## src/rtl/config_pkg.sv

```systemverilog
// config_pkg: shared config-stream constants, FSM state type and address-word field layout
package config_pkg;
  localparam logic [31:0] SYNC_WORD = 32'hFAB0_FAB1;
  localparam int FRAME_SELECT_WIDTH = 5;
  localparam int DESYNC_FLAG = 20;
  localparam int COL_MSB = 31;
  typedef enum logic [1:0] {IDLE, ADDR, DATA} state_e;
endpackage

```

## src/rtl/frame_select_decoder.sv

```systemverilog
// frame_select_decoder: range-checks a column/frame address and one-hot decodes it when enabled
module frame_select_decoder
  import config_pkg::*;
#(
  parameter int NUMBER_OF_COLS = 5,
  parameter int MAX_FRAMES_PER_COL = 20
) (
  input  logic [FRAME_SELECT_WIDTH-1:0]                col_i,
  input  logic [FRAME_SELECT_WIDTH-1:0]                frm_i,
  input  logic                                         en_i,
  output logic [MAX_FRAMES_PER_COL*NUMBER_OF_COLS-1:0] sel_o,
  output logic                                         valid_o
);
  assign valid_o = (int'(col_i) < NUMBER_OF_COLS) && (int'(frm_i) < MAX_FRAMES_PER_COL);
  for (genvar i = 0; i < MAX_FRAMES_PER_COL*NUMBER_OF_COLS; i++) begin : g_sel
    assign sel_o[i] = en_i && valid_o && (i == int'(col_i)*MAX_FRAMES_PER_COL + int'(frm_i));
  end
endmodule

```

## src/rtl/config_frame_loader.sv

```systemverilog
// config_frame_loader: syncs on the config write stream, assembles row words into frames and strobes them out
module config_frame_loader
  import config_pkg::*;
#(
  parameter int NUMBER_OF_ROWS = 4,
  parameter int NUMBER_OF_COLS = 5,
  parameter int FRAME_BITS_PER_ROW = 32,
  parameter int MAX_FRAMES_PER_COL = 20
) (
  input  logic                                         clk_system_i,
  input  logic                                         reset_i,
  input  logic [FRAME_BITS_PER_ROW-1:0]                write_data_i,
  input  logic                                         write_strobe_i,
  output logic [NUMBER_OF_ROWS*FRAME_BITS_PER_ROW-1:0] frame_data_o,
  output logic [MAX_FRAMES_PER_COL*NUMBER_OF_COLS-1:0] frame_select_o,
  output logic                                         frame_strobe_o,
  output logic                                         active_o,
  output logic                                         error_o
);
  localparam int FW = NUMBER_OF_ROWS*FRAME_BITS_PER_ROW;
  localparam int CW = $clog2(NUMBER_OF_ROWS+1);
  state_e state_q;
  logic [CW-1:0] cnt_q;
  logic [FRAME_SELECT_WIDTH-1:0] col_q, frm_q;
  logic [FW-1:0] data_q;
  logic [MAX_FRAMES_PER_COL*NUMBER_OF_COLS-1:0] sel_q, sel_d;
  logic strobe_q, error_q, last, valid, sync;
  assign sync = write_data_i == SYNC_WORD;
  assign last = write_strobe_i && state_q == DATA && cnt_q == CW'(NUMBER_OF_ROWS-1);
  frame_select_decoder #(
    .NUMBER_OF_COLS(NUMBER_OF_COLS),
    .MAX_FRAMES_PER_COL(MAX_FRAMES_PER_COL)
  ) u_dec (
    .col_i(col_q),
    .frm_i(frm_q),
    .en_i(last),
    .sel_o(sel_d),
    .valid_o(valid)
  );
  always_ff @(posedge clk_system_i) begin
    if (reset_i) begin
      state_q <= IDLE;
      cnt_q <= '0;
      col_q <= '0;
      frm_q <= '0;
      data_q <= '0;
      sel_q <= '0;
      strobe_q <= 1'b0;
      error_q <= 1'b0;
    end else begin
      strobe_q <= last && valid;
      sel_q <= sel_d;
      if (last && !valid) error_q <= 1'b1;
      if (write_strobe_i) begin
        case (state_q)
          IDLE: if (sync) begin
            state_q <= ADDR;
            error_q <= 1'b0;
          end
          ADDR: if (sync) error_q <= 1'b0;
            else if (write_data_i[DESYNC_FLAG]) state_q <= IDLE;
            else begin
              col_q <= write_data_i[COL_MSB -: FRAME_SELECT_WIDTH];
              frm_q <= write_data_i[FRAME_SELECT_WIDTH-1:0];
              cnt_q <= '0;
              state_q <= DATA;
            end
          DATA: begin
            data_q <= {data_q[FW-FRAME_BITS_PER_ROW-1:0], write_data_i};
            cnt_q <= cnt_q + 1'b1;
            if (last) state_q <= ADDR;
          end
          default: state_q <= IDLE;
        endcase
      end
    end
  end
  assign frame_data_o = data_q;
  assign frame_select_o = sel_q;
  assign frame_strobe_o = strobe_q;
  assign active_o = state_q != IDLE;
  assign error_o = error_q;
endmodule

```

## config.mk

```make
export PLATFORM = asap7
export DESIGN_NAME = config_frame_loader
export DESIGN_NICKNAME = d
export VERILOG_FILES = /design/src/rtl/config_pkg.sv /design/src/rtl/frame_select_decoder.sv /design/src/rtl/config_frame_loader.sv
export SDC_FILE = /design/constraint.sdc
export NUM_CORES = 1
export LEC_CHECK = 0
export ABC_CLOCK_PERIOD_IN_PS = 350
export BUFFER_PORTS_ARGS = -buffer_cell BUFx2_ASAP7_75t_R
export CAP_MARGIN = 20
export CORE_ASPECT_RATIO = 0.7
export CORE_UTILIZATION = 54
export CORNER = BC
export CTS_CLUSTER_DIAMETER = 15
export DETAILED_ROUTE_END_ITERATION = 6
export GPL_ROUTABILITY_DRIVEN = 0
export MAX_ROUTING_LAYER = M5
export PLACE_DENSITY = 0.92
export SYNTH_ARGS = -nofsm -noshare
export SYNTH_HDL_FRONTEND = slang
export SYNTH_SLANG_ARGS = --single-unit
```

## constraint.sdc

```tcl
# times in ps, capacitances in fF
create_clock -name clk_system_i -period 350 [get_ports clk_system_i]
set_input_delay 35 -clock clk_system_i [delete_from_list [all_inputs] [get_ports clk_system_i]]
set_output_delay 35 -clock clk_system_i [all_outputs]
set_load 10 [all_outputs]
```

# [Yosys cells after proc, flatten, opt, wreduce, memory -nomap -nowiden]
# Cells that the tools add are included.
[word_totals] reg_bits=245 input_bits=35 out_inout_bits=231 wordCells=249
[classes] n_addsub=2 multipliers=1 magnitude_cmp=2 eq_ne=107 muxes=12 n_bitwise=2 n_reduce_logical=115
[op_table] op="8-bit by 32-bit equality test with 1-bit output (first input constant)" n=36
[op_table] op="7-bit by 32-bit equality test with 1-bit output (first input constant)" n=32
[op_table] op="6-bit by 32-bit equality test with 1-bit output (first input constant)" n=16
[op_table] op="5-bit by 32-bit equality test with 1-bit output (first input constant)" n=8
[op_table] op="4-bit by 32-bit equality test with 1-bit output (first input constant)" n=4
[op_table] op="1-bit logical AND" n=105
[op_table] op="3-bit by 32-bit equality test with 1-bit output (first input constant)" n=2
[op_table] op="32-bit by 6-bit adder with 32-bit output" n=1
[op_table] op="2-bit by 32-bit equality test with 1-bit output (first input constant)" n=1
[op_table] op="32-bit equality test (second input constant)" n=1
[op_table] op="32-bit zero test" n=1
[op_table] op="4-bit AND reduction" n=3
[op_table] op="5-bit by 3-bit multiplier with 8-bit output (second input constant)" n=1
[op_table] op="2-bit two-way mux" n=4
[op_table] op="2-bit != test (second input constant)" n=4
[op_table] op="3-bit two-way mux" n=2
[op_table] op="2-bit case mux with 3 select lines" n=1
[op_table] op="3-bit case mux with 2 select lines" n=1
[op_table] op="5-bit by 3-bit less-than comparator with 1-bit output (second input constant)" n=1
[op_table] op="5-bit less-than comparator (second input constant)" n=1
[op_table] op="1-bit two-way mux" n=4
[op_table] op="2-bit nonzero test" n=2
[op_table] op="3-bit by 1-bit adder with 3-bit output (second input constant)" n=1
[op_table] op="3-bit by 2-bit equality test with 1-bit output (second input constant)" n=1
[op_table] op="7 further kinds" n=8

# [Longest topological paths before layout]
# Gate-level depths: netlist of run 1.
[logic_depth] word_depth=8 mapped_depth=10

# [Cells and area by module]
# A second synthesis of run 1 with hierarchy kept.
[unflattened] cells_unflattened=1154 area_unflattened_um2=147.243
[modules_own_cells] mod="config_frame_loader" n_inst=1 cells_each=972 area_per_inst_um2=127.998
[modules_own_cells] mod="frame_select_decoder" n_inst=1 cells_each=182 area_per_inst_um2=19.246

# [Worst setup path after synthesis of run 1]
# No wires, ideal clock.
[synth_timing] path_kind="reg2reg" start="register col_q[1]" end="register sel_q[19], in the netlist frame_select_o[19]" t_arrival_ps=303.8 required_time_ps=343.1 slack_ps=39.3 path_stages_with_launch=10 n_path_buf=2 path_cell_list="DFFHQNx1 INVx1 FAx1 OR3x1 OA211x2 AO22x1 OR4x1 BUFx6f BUFx6f AND3x1"
[synth_between] elab_chain_len=4
[synth_rtl] item="start, declared" line_no="config_frame_loader.sv:24" source="logic [FRAME_SELECT_WIDTH-1:0] col_q, frm_q;"
[synth_rtl] item="start signal, assigned" line_no="config_frame_loader.sv:63" source="col_q <= write_data_i[COL_MSB -: FRAME_SELECT_WIDTH];"
[synth_rtl] item="5-bit by 3-bit multiplier with 8-bit output / 5-bit by 3-bit less-than comparator with 1-bit output (equally long branches)" line_no="frame_select_decoder.sv:16, frame_select_decoder.sv:14"
[synth_rtl] item="32-bit by 6-bit adder with 32-bit output / 1-bit logical AND (equally long branches)" line_no="frame_select_decoder.sv:16, frame_select_decoder.sv:14"
[synth_rtl] item="6-bit by 32-bit equality test with 1-bit output / 1-bit logical AND (equally long branches)" line_no="frame_select_decoder.sv:16" source="assign sel_o[i] = en_i && valid_o && (i == int'(col_i)*MAX_FRAMES_PER_COL + int'(frm_i));"
[synth_rtl] item="1-bit logical AND *" line_no="frame_select_decoder.sv:16"
[synth_rtl] item="end signal, assigned" line_no="config_frame_loader.sv:52" source="sel_q <= sel_d;"
[synth_rtl] item="end, declared" line_no="config_frame_loader.sv:26" source="logic [MAX_FRAMES_PER_COL*NUMBER_OF_COLS-1:0] sel_q, sel_d;"
# Every way passes the cells marked *; elsewhere a longest branch is shown, timed or not.
# A chain may end at the register's enable or synchronous reset.

# [Final worst setup path of run 1]
[layout_timing] start="register col_q[1]" end="register sel_q[24], in the netlist frame_select_o[24]"
# Same word-level chain as after synthesis.

==> results by stage, run 1 <==
Critical path:
- The buffering stage count on the worst path with inverters included is 3.
- The critical path goes through INVx1, FAx1, BUFx3, OR3x1, OA211x2, AO22x1, OR4x1, BUFx6f, AND3x2.
- Grouping stages by cell kind, the critical path spends the most delay in simple AND/OR/NAND/NOR gates.
- STA puts the critical path data arrival time at 404 ps.
- The critical-path maximum fanout is 64.
- The category of the worst setup path launch point is a flop.
- At the worst endpoint, the required time is 416 ps.
- The type of the setup path with the least slack is flop to flop.
- The cell with the largest stage delay on the worst path is DFFHQNx1_ASAP7_75t_R.
- The delay of the slowest cell on the worst path is 48 ps.
- STA classifies the critical path endpoint as a flop.

Pwr:
- For this design the static power due to leakage is 0.113 µW.
- The switching power total is 446 µW.
- The clock network is responsible for 38.5% of the overall power.
- The sequential fraction of design power is 54.4%.
- Net switching is 22.5% of the power.
- The cell internal power dissipation is 1540 µW.
- VDD sags by at most 4.06 mV.
- Combinational cells account for 7.1% of the total power.
- The power density of the placed cells is 12100 nW/µm².

Final layout:
- The final cell count without fillers is 1439.
- The layout overhead on the synthesized area is 20.0%.
- The total non-filler cell area in the finished layout is 164 µm².
- For this run, the post-layout net count is 1369.
- 0 antenna diodes ended up in the layout.
- The fraction of final layout cells sized beyond drive strength 1 is 42.5%.

Synthesis:
- The xor/xnor share of the synthesized area is 0.834%.
- The count of distinct cell types in the synthesized netlist is 32.
- The complex-gate fraction of the synthesized area is 14.0%.
- The net count of the mapped netlist is 1084.
- After synthesis, the mean cell area works out to 0.130 µm².
- By area the synthesized netlist is led by DFFHQNx1_ASAP7_75t_R, OA211x2_ASAP7_75t_R, INVx1_ASAP7_75t_R, NAND2x1_ASAP7_75t_R, AND3x1_ASAP7_75t_R.
- The fraction of the mapped netlist area in adder cells is 0.449%.
- In this run the biggest area consumer among cell types represents 52.4% of the synthesized area.
- The gate count of the mapped netlist is 1046.
- The cell type with the largest total area after synthesis is DFFHQNx1_ASAP7_75t_R.
- Of the synthesized area, sequential elements account for 52.4%.
- The simple-gate portion of the synthesized area is 20.0%.
- The synthesis warning total is 1.
- Summing every instance area after synthesis gives 136 µm².
- After synthesis, the largest family of logic cells by area is simple AND/OR/NAND/NOR gates.
- After synthesis the netlist holds a flip-flop and latch count of 245.

Drt:
- The wire length on M2 is 1.15 mm.
- The post-detailed-route wirelength per cell is 2.12 µm.
- The routed length on M3 is 1.38 mm.
- The total wire length after detailed routing is 3.06 mm.
- Once detail routing completed, the nets flagged for antenna violations numbered 0.
- The first detailed-routing pass took 4 iterations.
- The final route contains 9874 vias.
- Detailed routing placed a total of 347 µm of wire on M4.
- The detailed router finished its first iteration with 271 violations.
- The total DRC errors in the routed layout is 0.
- The via-per-instance ratio is 6.86.

Timing:
- Adding up every negative setup slack in the final design gives 0 ps.
- At the pin with the least slew margin, the transition time is 184 ps.
- For the final database, setup skew stands at 5.41 ps.
- Setup repair after global routing left no endpoint under its margin.
- The setup-violating endpoint count in the final report is 0.
- The max-slew violation total from the final report is 0.
- The share of the cycle needed by the critical path after routing is 96.6%.
- The upper clock frequency limit is 2.96 GHz.
- The worst max-slew margin expressed relative to the limit is 42.6%.
- After layout, the minimum clock period comes to 338 ps.
- The final hold violation count is 0.

Placement:
- After detailed placement, the design holds a cell count of 1350.
- In this run the cell area measured after placement is 154 µm².
- The HPWL reported at the end of detailed placement is 2.21 mm.
- The quantity of I/O buffers inserted on ports is 265.

Clock tree:
- The number of clock sinks is 245.
- The cell chosen for the clock root is BUFx4_ASAP7_75t_R.
- The maximum clock insertion buffer count is 3.
- The clock buffer count from CTS is 26.
- The later pin in the worst-skew pair is clocked with a latency of 72 ps.
- Clock-pin slew was measured on the worst setup and hold paths at 14 ps.
- In this run the number of H-tree levels came out at 1.
- TritonCTS built the clock tree.
- The number of resized instances in the post-cts repair step is 0.

Floorplan:
- During I/O placement, the number of pins put on the boundary was 266.
- The core area is 246 µm².
- The starting utilization of the core area is 55.5%.
- The number of rows created at floorplan is 48.
- The die outline area is 321 µm².
- From left edge to right edge, the die measures 21.0 µm.
- From bottom edge to top edge, the die measures 15.3 µm.

Global route:
- The via count of the first global-routing pass was 9011.
- The global-route usage over all layers is 14.4%.
- The pin count of the biggest net entering global routing is 143.
- The wire length of the first global-routing pass is 4.57 mm.
- The aggregate global routing overflow is 0.

Outcome:
- The flow ran to the end, and the final reports show no timing, DRC or antenna violations.

Worst hold path:
- The path category of the worst min-delay check is primary input to flop.

Flow run:
- Max-cap violations in this run came to 0.
-- per-layer routing --
metal  part of all wire (%)  global-route usage [%]
M2                       38                    26.4
M5                      5.8                    3.24
M7                        0                       -
M6                        0                       -
M3                       45                    21.2
M4                       11                    3.19
-- synthesized netlist by cell type --
cell and n:
XNOR2x1_ASAP7_75t_R 1, AO221x1_ASAP7_75t_R 1, OA21x2_ASAP7_75t_R 6, OR4x1_ASAP7_75t_R 2, AOI211x1_ASAP7_75t_R 1, AOI21x1_ASAP7_75t_R 1
AND3x2_ASAP7_75t_R 15, OA211x2_ASAP7_75t_R 139, INVx1_ASAP7_75t_R 254, OAI21x1_ASAP7_75t_R 1, AND5x1_ASAP7_75t_R 5, AO211x2_ASAP7_75t_R 1
FAx1_ASAP7_75t_R 3, AND4x1_ASAP7_75t_R 15, AO32x1_ASAP7_75t_R 1, OR2x2_ASAP7_75t_R 22, BUFx6f_ASAP7_75t_R 10, DFFHQNx1_ASAP7_75t_R 245
NOR2x1_ASAP7_75t_R 12, BUFx3_ASAP7_75t_R 4, NAND2x1_ASAP7_75t_R 114, AND2x2_ASAP7_75t_R 13, OR3x1_ASAP7_75t_R 2, AO22x1_ASAP7_75t_R 1
BUFx2_ASAP7_75t_R 54, AND3x4_ASAP7_75t_R 1, INVx2_ASAP7_75t_R 1, XOR2x2_ASAP7_75t_R 4, NOR3x1_ASAP7_75t_R 1, AND3x1_ASAP7_75t_R 100
AO21x1_ASAP7_75t_R 14, XNOR2x2_ASAP7_75t_R 2
-- power groups by stage --
| stage | sequential (µW) | clock, µW | combinational (µW) |
|---|---|---|---|
| 6_report | 1080 | 763 | 141 |
| 5_1_grt | 1080 | 799 | 146 |
| 4_1_cts | 1080 | 766 | 138 |
| 3_5_place_dp | 1110 | 0 | 128 |
| 3_3_place_gp | 1110 | 0 | 127 |
| 2_1_floorplan | 1110 | 0 | 108 |
-- worst min-delay path, stage by stage --
cell and delay [ps]:
BUFx2_ASAP7_75t_R 12, OR2x2_ASAP7_75t_R 15, OA211x2_ASAP7_75t_R 23
-- cell usage in the layout (no fill, tap or decap), types with 2 or more instances in the layout --
cell type,synthesis,layout
BUFx2_ASAP7_75t_R,54,319
INVx1_ASAP7_75t_R,254,253
DFFHQNx1_ASAP7_75t_R,245,245
OA211x2_ASAP7_75t_R,139,139
NAND2x1_ASAP7_75t_R,114,114
AND3x1_ASAP7_75t_R,100,99
BUFx8_ASAP7_75t_R,0,24
OR2x2_ASAP7_75t_R,22,22
AND4x1_ASAP7_75t_R,15,15
AND3x2_ASAP7_75t_R,15,15
AO21x1_ASAP7_75t_R,14,14
AND2x2_ASAP7_75t_R,13,13
NOR2x1_ASAP7_75t_R,12,12
BUFx3_ASAP7_75t_R,4,10
OA21x2_ASAP7_75t_R,6,6
AND5x1_ASAP7_75t_R,5,5
XOR2x2_ASAP7_75t_R,4,4
BUFx6f_ASAP7_75t_R,10,4
FAx1_ASAP7_75t_R,3,3
BUFx4_ASAP7_75t_R,0,3
BUFx4f_ASAP7_75t_R,0,3
INVx2_ASAP7_75t_R,1,2
AND3x4_ASAP7_75t_R,1,2
OR4x1_ASAP7_75t_R,2,2
OR3x1_ASAP7_75t_R,2,2
XNOR2x2_ASAP7_75t_R,2,2
BUFx12_ASAP7_75t_R,0,2
-- cell families after synthesis --
kind of cell / after synthesis
XOR/XNOR: 7
flip-flops: 245
AO/OA/AOI/OAI: 166
AND/OR/NAND/NOR: 302
adder cells (fa/ha/maj): 3
buffers and inverters: 323
-- sequential cells by signal (all words and copies together), names as in the netlist --
name	flops
frame_data_o	128
frame_select_o	100
col_q	5
frm_q	5
cnt_q	3
state_q	2
error_o	1
frame_strobe_o	1
-- repair_timing --
action,4_1_cts,5_1_grt
hold endpoints to repair,30,8
setup buffers,0,3
hold buffers,39,7
setup endpoints to repair,0,73
-- worst paths after layout --
| path | from | to | slack, ps | cells past startpoint |
|---|---|---|---|---|
| worst min register to register | error_o | error_o | 48 | 2 |
| worst max register to register | col_q[1] | frame_select_o[24] | 12 | 9 |
| worst min-delay path | write_data_i[17] | frame_data_o[17] | 3 | 3 |
| worst max-delay path | col_q[1] | frame_select_o[24] | 12 | 9 |
-- layout make-up --
| cell class | instances | area, µm² |
|---|---|---|
| repair buffers | 325 | 24.1 |
| well taps | 96 | 2.80 |
| multi-input cells | 478 | 48.2 |
| inverters | 255 | 11.2 |
| flip-flops and latches | 245 | 71.4 |
| fillers | 1131 | 82.0 |
| clock buffers | 40 | 5.90 |
-- metrics by stage --
stage	hold slack, ps	utilization, %	power [µW]	setup WS, ps
5_1_grt	0.157	66.6	2020	15.3
4_1_cts	0.0524	66.3	1980	1.35
3_5_place_dp	48.1	62.7	1240	2.53
6_report	3.09	66.6	1980	11.9
3_3_place_gp	47.6	62.7	1240	11.4
2_1_floorplan	29.7	-	1220	39.3
No activity file was read; power rests on OpenSTA's default activity.
==> inputs of run 2 (changes only) <==
REMOVE_ABC_BUFFERS = 1   (was default)
==> run 2 against run 1 <==
Global-route usage decreased by 0.82 points. Design area grew 0.12%. Final cell count grew 0.14%. Sequential share of layout area decreased by 0.054 points. Setup slack improved by 25 ps. Clock-buffer cell count rose by 1. Clock power rose by 4.2%. Clock skew grew 0.90 ps.
==> results by stage, run 2 (same netlist as run 1, synthesis figures left out) <==
Global route:
- Global routing finished with a remaining overflow of 0.
- The global-route usage over all layers is 13.6%.
- Entering global routing, the biggest net connects 112 pins.
- The via count of the first global-routing pass is 9067.
- The wire length of the first global-routing pass is 4.38 mm.

Critical path:
- The data required time at the worst endpoint is 415 ps.
- Data on the critical path arrives at its endpoint at 378 ps.
- The worst setup path is captured at a flop.
- The critical path is of the flop to flop type.
- The setup slack of the worst register-to-register path is 37 ps.
- The critical-path maximum fanout is 34.
- The worst setup path is launched from a flop.

Timing:
- Setup violations remaining at the end of the flow were counted as 0.
- After layout, the worst path uses 89.5% of the clock period.
- Setup slack closes at 36.7 ps.
- Setup repair after global routing left no endpoint under its margin.
- The upper clock frequency limit is 3.19 GHz.
- The final hold violation count is 0.
- The tightest hold path in the finished design has a slack of 3.94 ps.
- At the pin with the least slew margin, the transition time is 179 ps.
- In this run the tightest slew margin relative to its limit is 44.1%.
- The clock skew is 6.31 ps.
- The minimum period implied by the final worst setup slack is 313 ps.
- The max-slew violation total from the final report is 0.

Drt:
- For this run, design rule violations remaining after detail routing come to 0.
- Dividing the detail-routed wire length by the instance count gives 1.98 µm.
- Summed over all layers, the routed wires come to 2.85 mm.
- The first-pass detailed-route iteration total is 4.
- In this run the remaining antenna-violating nets after routing total 0.
- The routed layout has 9822 vias.
- The iteration-0 DRC count of the detailed router is 408.
- The via-per-instance ratio is 6.82.

Pwr:
- For this design the static power due to leakage is 0.113 µW.
- The power density of the placed cells is 12300 nW/µm².
- The largest vdd supply drop is 3.12 mV.

Clock tree:
- The clock tree from TritonCTS is done.
- The clock buffer count from CTS is 26.
- The H-tree level count is 1.
- Clock-pin slew was measured on the worst setup and hold paths at 13 ps.
- The number of clock sinks is 245.
- The cell chosen for the clock root is BUFx4_ASAP7_75t_R.
- The worst-skew pair later-pin latency is 73 ps.
- The clock passes through at most 3 buffers.

Final layout:
- The count of cells in the finished layout, fillers not included, comes to 1441.
- Leaving out fill and tap cells, the most frequent cells in the layout are BUFx2_ASAP7_75t_R, INVx1_ASAP7_75t_R, DFFHQNx1_ASAP7_75t_R.
- Of the cells placed in the final design, the portion with a size suffix greater than 1 is 42.6%.
- For this run, the share of the core covered by cells in the final layout is 66.7%.
- For this run, the post-layout net count is 1369.
- The register with the most flip-flops in the layout has 128 of them.
- The diode insertion count for antenna repair is 0.
- The multi-input combinational cells in the finished layout cover a total of 48.2 µm².
- Once layout is done, the placed cells without fillers occupy 164 µm².
- Summing all flip-flop and latch instances after layout gives 71.4 µm².
- The layout overhead on the synthesized area is 20.1%.
- The library cell used most frequently in the layout, excluding fill and tap cells, is BUFx2_ASAP7_75t_R.
- After filler insertion, the fill cell instance count of the layout stands at 1118.

Floorplan:
- The die is 15.3 µm tall.
- The core area is 246 µm².
- The starting utilization of the core area is 55.5%.
- During I/O placement, the number of pins put on the boundary was 266.
- The die outline area is 321 µm².
- The number of rows created at floorplan is 48.
- The floorplan die width is 21.0 µm.

Placement:
- The post-detailed-placement cell area is 154 µm².
- The pre-CTS setup slack is 7.65 ps.
- The total instance count after detailed placement is 1350.
- The quantity of I/O buffers inserted on ports is 265.
- The HPWL reported at the end of detailed placement is 1.98 mm.

Worst hold path:
- The path category of the worst min-delay check is primary input to flop.

Flow run:
- The reported max-cap violation count is 0.

Outcome:
- The flow ran to the end, and the final reports show no timing, DRC or antenna violations.
run 2: cell count changes in the layout (fill, tap and decap cells not counted):
cell / previous run / this run
BUFx12_ASAP7_75t_R: 2 / 1
BUFx2_ASAP7_75t_R: 319 / 314
BUFx4f_ASAP7_75t_R: 3 / 11
BUFx6f_ASAP7_75t_R: 4 / 2
BUFx3_ASAP7_75t_R: 10 / 11
INVx3_ASAP7_75t_R: 0 / 1
run 2: worst max-delay path: stages, from the launching register on:
cell,delay (ps)
DFFHQNx1_ASAP7_75t_R,50
INVx2_ASAP7_75t_R,20
FAx1_ASAP7_75t_R,49
BUFx3_ASAP7_75t_R,23
AO21x1_ASAP7_75t_R,16
OA211x2_ASAP7_75t_R,28
AO22x1_ASAP7_75t_R,22
OR4x1_ASAP7_75t_R,29
BUFx3_ASAP7_75t_R,29
AND3x2_ASAP7_75t_R,25
run 2: where the power goes:
| part | switching [µW] | internal [µW] |
|---|---|---|
| registers | 7.61 | 1070 |
| logic | 92.1 | 48.7 |
| clock network | 362 | 433 |
| total | 462 | 1550 |
run 2: final cells by class:
cell class              count  share of cell area [%]
repair buffers            325                    14.6
multi-input cells         478                    29.4
clock inverters             1                  0.0445
clock buffers              41                    3.76
flip-flops and latches    245                    43.6
well taps                  96                    1.71
inverters                 255                    6.83
run 2: timing repair:
item                                   CTS  global route
setup endpoints to repair                0            43
endpoints found under the hold margin   28             7
hold buffers                            40             7
setup buffers                            0             2
gates resized for setup                  0             0
run 2: final timing paths:
kind | start | to | cells after the start
setup / recovery | col_q[3] | frame_select_o[16] | 9
hold / removal | reset_i | state_q[1] | 4
hold reg to reg | frame_data_o[79] | frame_data_o[111] | 2
setup reg to reg | col_q[3] | frame_select_o[16] | 9
run 2: per-layer routing:
layer | vias up | GRT usage, % | share of wire, % | wire length [µm]
M7 | - | - | 0 | 0
M6 | 0 | - | 0 | 0
M5 | 0 | 3.16 | 5.6 | 161
M4 | 211 | 4.44 | 12 | 348
M3 | 667 | 19.8 | 44 | 1270
M2 | 5074 | 23.8 | 38 | 1070
M1 | 3870 | - | - | -
run 2: stage by stage:
stage | setup TNS [ps] | power [µW]
final | 0 | 2020
after floorplan | -60395 | 1220
after global routing | 0 | 2060
after global placement | 0 | 1240
after detailed placement | 0 | 1240
after CTS | 0 | 2020
==> inputs of run 3 (changes only) <==
ABC_AREA = 1   (was default)
CORE_UTILIZATION = 25   (was 54)
PLACE_DENSITY = 0.56   (was 0.92)
TNS_END_PERCENT = 1   (was default)
==> run 3 against run 2 <==
Critical path depth is the same. Via count shrank 3.2%. Sequential cell count is the same.
==> results by stage, run 3 <==
Clock tree:
- The number of resized instances in the post-cts repair step is 0.
- At the later pin of the worst-skew pair, clock insertion delay measures 64 ps.
- The clock transition at the registers of the reported paths is 15 ps.
- The cell chosen for the clock root is BUFx8_ASAP7_75t_R.
- TritonCTS built the clock tree.
- CTS built an H-tree with a depth of 1.
- The number of clock sinks is 245.
- The number of setup buffers added after CTS is 0.
- The clock buffer count from CTS is 15.
- The maximum clock insertion buffer count is 3.

Synthesis:
- The number of synthesized register bits is 245.
- In the post-synthesis netlist, the biggest area contributors are DFFHQNx1_ASAP7_75t_R, OA21x2_ASAP7_75t_R, INVx1_ASAP7_75t_R, NOR2x1_ASAP7_75t_R, BUFx2_ASAP7_75t_R.
- The synthesis warning total is 1.
- Counting every instance in the synthesized netlist gives 1074.
- The share of the synthesized area in the top cell type is 51.3%.
- The primary flip-flop cell chosen by synthesis mapping is DFFHQNx1_ASAP7_75t_R.
- In this run, distinct cell masters in the synthesized netlist total 24.
- Of all flip-flops after synthesis, the portion carrying an async set or reset was 0%.
- By count the netlist is led by OA21x2_ASAP7_75t_R, INVx1_ASAP7_75t_R, DFFHQNx1_ASAP7_75t_R.
- The cell type with the largest total area after synthesis is DFFHQNx1_ASAP7_75t_R.
- The synthesized cell area is 139 µm².
- The share of the Yosys chip area taken by registers is 51.3%.
- The most frequent cell after synthesis is OA21x2_ASAP7_75t_R.
- The mean cell area of the mapped netlist is 0.130 µm².

Global route:
- The via count of the first global-routing pass is 9082.
- Entering global routing, the biggest net connects 129 pins.
- The first global-routing pass estimated 4.89 mm of wire.
- The aggregate global routing overflow is 0.
- The global-route usage over all layers is 7.50%.

Worst hold path:
- The path category of the worst min-delay check is primary input to flop.

Timing:
- The clock period could shrink to 295 ps.
- For the pin with the worst max-slew slack, the measured transition is 175 ps.
- The final hold violation count is 0.
- The worst hold slack is 4.22 ps.
- Setup repair after global routing left no endpoint under its margin.
- The worst max-slew margin expressed relative to the limit is 45.4%.
- The setup-violating endpoint count in the final report is 0.
- Static timing analysis puts the maximum clock frequency at 3.39 GHz.
- After routing, the total negative slack on setup checks comes to 0 ps.
- Of the available clock period, the critical path in the final layout requires 84.4%.
- The clock skew is 6.62 ps.
- The max-slew violation total from the final report is 0.

Final layout:
- Counting the fill cells in the layout gives 2575.
- The most common cell after layout, fill and taps aside is BUFx2_ASAP7_75t_R.
- Compared with the post-synthesis result, the final layout area differs by 23.6%.
- The diode insertion count for antenna repair is 0.
- The final cell count without fillers is 1562.
- The post-layout net count is 1411.
- The top cell types in the final layout, fill and taps aside, are BUFx2_ASAP7_75t_R, OA21x2_ASAP7_75t_R, INVx1_ASAP7_75t_R.
- The flip-flop count of the largest register, all copies and words added is 128.
- The fraction of final layout cells sized beyond drive strength 1 is 47.9%.

Critical path:
- The type of destination of the critical path is a flop.
- The delay of the slowest cell on the worst path is 54 ps.
- In this run the worst path has a maximum fanout of 10.
- Data on the critical path arrives at its endpoint at 345 ps.
- The data required time at the worst endpoint is 400 ps.
- The type of the setup path with the least slack is flop to flop.
- Traced cell by cell, the critical path runs through NOR2x1, FAx1, INVx1, FAx1, INVx1, AND2x2, NAND3x1, BUFx6f, NOR2x1.
- The cell with the largest stage delay on the worst path is DFFHQNx1_ASAP7_75t_R.
- STA classifies the critical path startpoint as a flop.

Pwr:
- In this run the power density over the cells is 11700 nW/µm².
- Summed over all cells, the static leakage comes to 0.119 µW.
- The largest vdd supply drop is 3.76 mV.

Drt:
- The via count is 9511.
- The routed length on M3 is 1.37 mm.
- After detailed routing, the average wire length per cell comes to 2.04 µm.
- The total wire length after detailed routing is 3.19 mm.
- After detailed routing, the number of remaining DRC violations is 0.
- The residual antenna-violating net count after detailed routing is 0.
- The first-pass detailed-route iteration total is 4.
- In the final routing, the length of wire on M2 measures 1.45 mm.
- Summed over all nets, wire length on M4 after detailed routing comes to 188 µm.
- The iteration-0 DRC count of the detailed router is 179.
- Using the TritonRoute via totals, the vias-per-cell ratio works out to 6.09.

Floorplan:
- In this run the core area contains 72 standard-cell rows.
- In this run the count of I/O pins placed on the die edge is 266.
- Measured along the y axis, the die boundary spans 21.7 µm.
- The core region is 547 µm².
- The die outline area is 657 µm².
- From left edge to right edge, the die measures 30.2 µm.
- The starting utilization of the core area is 25.5%.

Placement:
- The quantity of I/O buffers inserted on ports is 265.
- In this run, placement finished with an instance count of 1475.
- The HPWL reported at the end of detailed placement is 2.31 mm.

Flow run:
- The reported max-cap violation count is 0.

Outcome:
- The flow ran to the end, and the final reports show no timing, DRC or antenna violations.
run 3: cell count changes after synthesis, moves of 8 or more:
| cell | before | now |
|---|---|---|
| NOR2x1_ASAP7_75t_R | 12 | 130 |
| AND3x2_ASAP7_75t_R | 15 | 0 |
| BUFx2_ASAP7_75t_R | 54 | 46 |
| NAND3x1_ASAP7_75t_R | 0 | 20 |
| INVx1_ASAP7_75t_R | 254 | 264 |
| OR2x2_ASAP7_75t_R | 22 | 0 |
| AND4x1_ASAP7_75t_R | 15 | 0 |
| OA21x2_ASAP7_75t_R | 6 | 271 |
| AO21x1_ASAP7_75t_R | 14 | 4 |
| OA211x2_ASAP7_75t_R | 139 | 4 |
| AND3x1_ASAP7_75t_R | 100 | 9 |
| NAND2x1_ASAP7_75t_R | 114 | 37 |
run 3: per-layer routing:
metal / share of wire (%) / vias to the layer above / global-route usage (%)
M1: - / 3827 / -
M2: 46 / 5066 / 13.9
M3: 43 / 417 / 10.7
M4: 5.9 / 201 / 1.72
M5: 5.6 / 0 / 1.95
M6: 0 / 0 / -
M7: 0 / - / -
run 3: kinds of logic after synthesis:
family                     Yosys count  synth area share (%)
AOI/OAI and AO/OA                  287                  21.2
xor gates and xnor gates             7                 0.806
adders and majority gates            4                 0.534
buffers and inverters              319                  11.6
DFF                                245                  51.3
and+or+nand+nor                    212                  14.6
run 3: stage by stage:
| stage | total power, µW | worst slack (ps) | util [%] | instance area, µm² |
|---|---|---|---|---|
| 2_1_floorplan | 1110 | -478 | - | 135 |
| 5_1_grt | 2060 | 38.6 | 31.5 | 172 |
| 3_5_place_dp | 1130 | 57.5 | 29.3 | 161 |
| 6_report | 2010 | 54.8 | 31.5 | 172 |
| 4_1_cts | 2030 | 55.5 | 31.4 | 172 |
| 3_3_place_gp | 1130 | 59.5 | 29.3 | 161 |
run 3: layout make-up:
cell class / count / area [µm²] / share of cell area [%]
clock buffers: 21 / 6.07 / 3.52
clock inverters: 4 / 0.875 / 0.508
inverters: 264 / 11.6 / 6.74
multi-input cells: 510 / 51.7 / 30.0
flip-flops and latches: 245 / 71.4 / 41.5
well taps: 181 / 5.28 / 3.06
repair buffers: 337 / 25.3 / 14.7
run 3: path summary, 6_finish.rpt:
| path | from | endpoint | slack [ps] | cells past startpoint |
|---|---|---|---|---|
| worst max-delay path | col_q[0] | frame_select_o[16] | 55 | 9 |
| worst min-delay path | write_data_i[1] | frame_data_o[1] | 4 | 3 |
| worst max register to register | col_q[0] | frame_select_o[16] | 55 | 9 |
| worst min register to register | frame_data_o[17] | frame_data_o[49] | 44 | 2 |
run 3: repair_timing:
item	in CTS	in global routing
setup endpoints to repair	0	0
hold endpoints to repair	38	1
hold buffers	60	1
run 3: power breakdown:
group,internal (µW),switching (µW)
Sequential,1050,0.00191
Combinational,24.1,29.2
Clock,503,402
run 3: worst max-delay path: cells and delay by family, from the launching register on:
family / cells / cell delay, ps
adder cells (fa/ha/maj): 2 / 84
AND/OR/NAND/NOR: 4 / 73
buffers and inverters: 3 / 62
flip-flops: 1 / 54
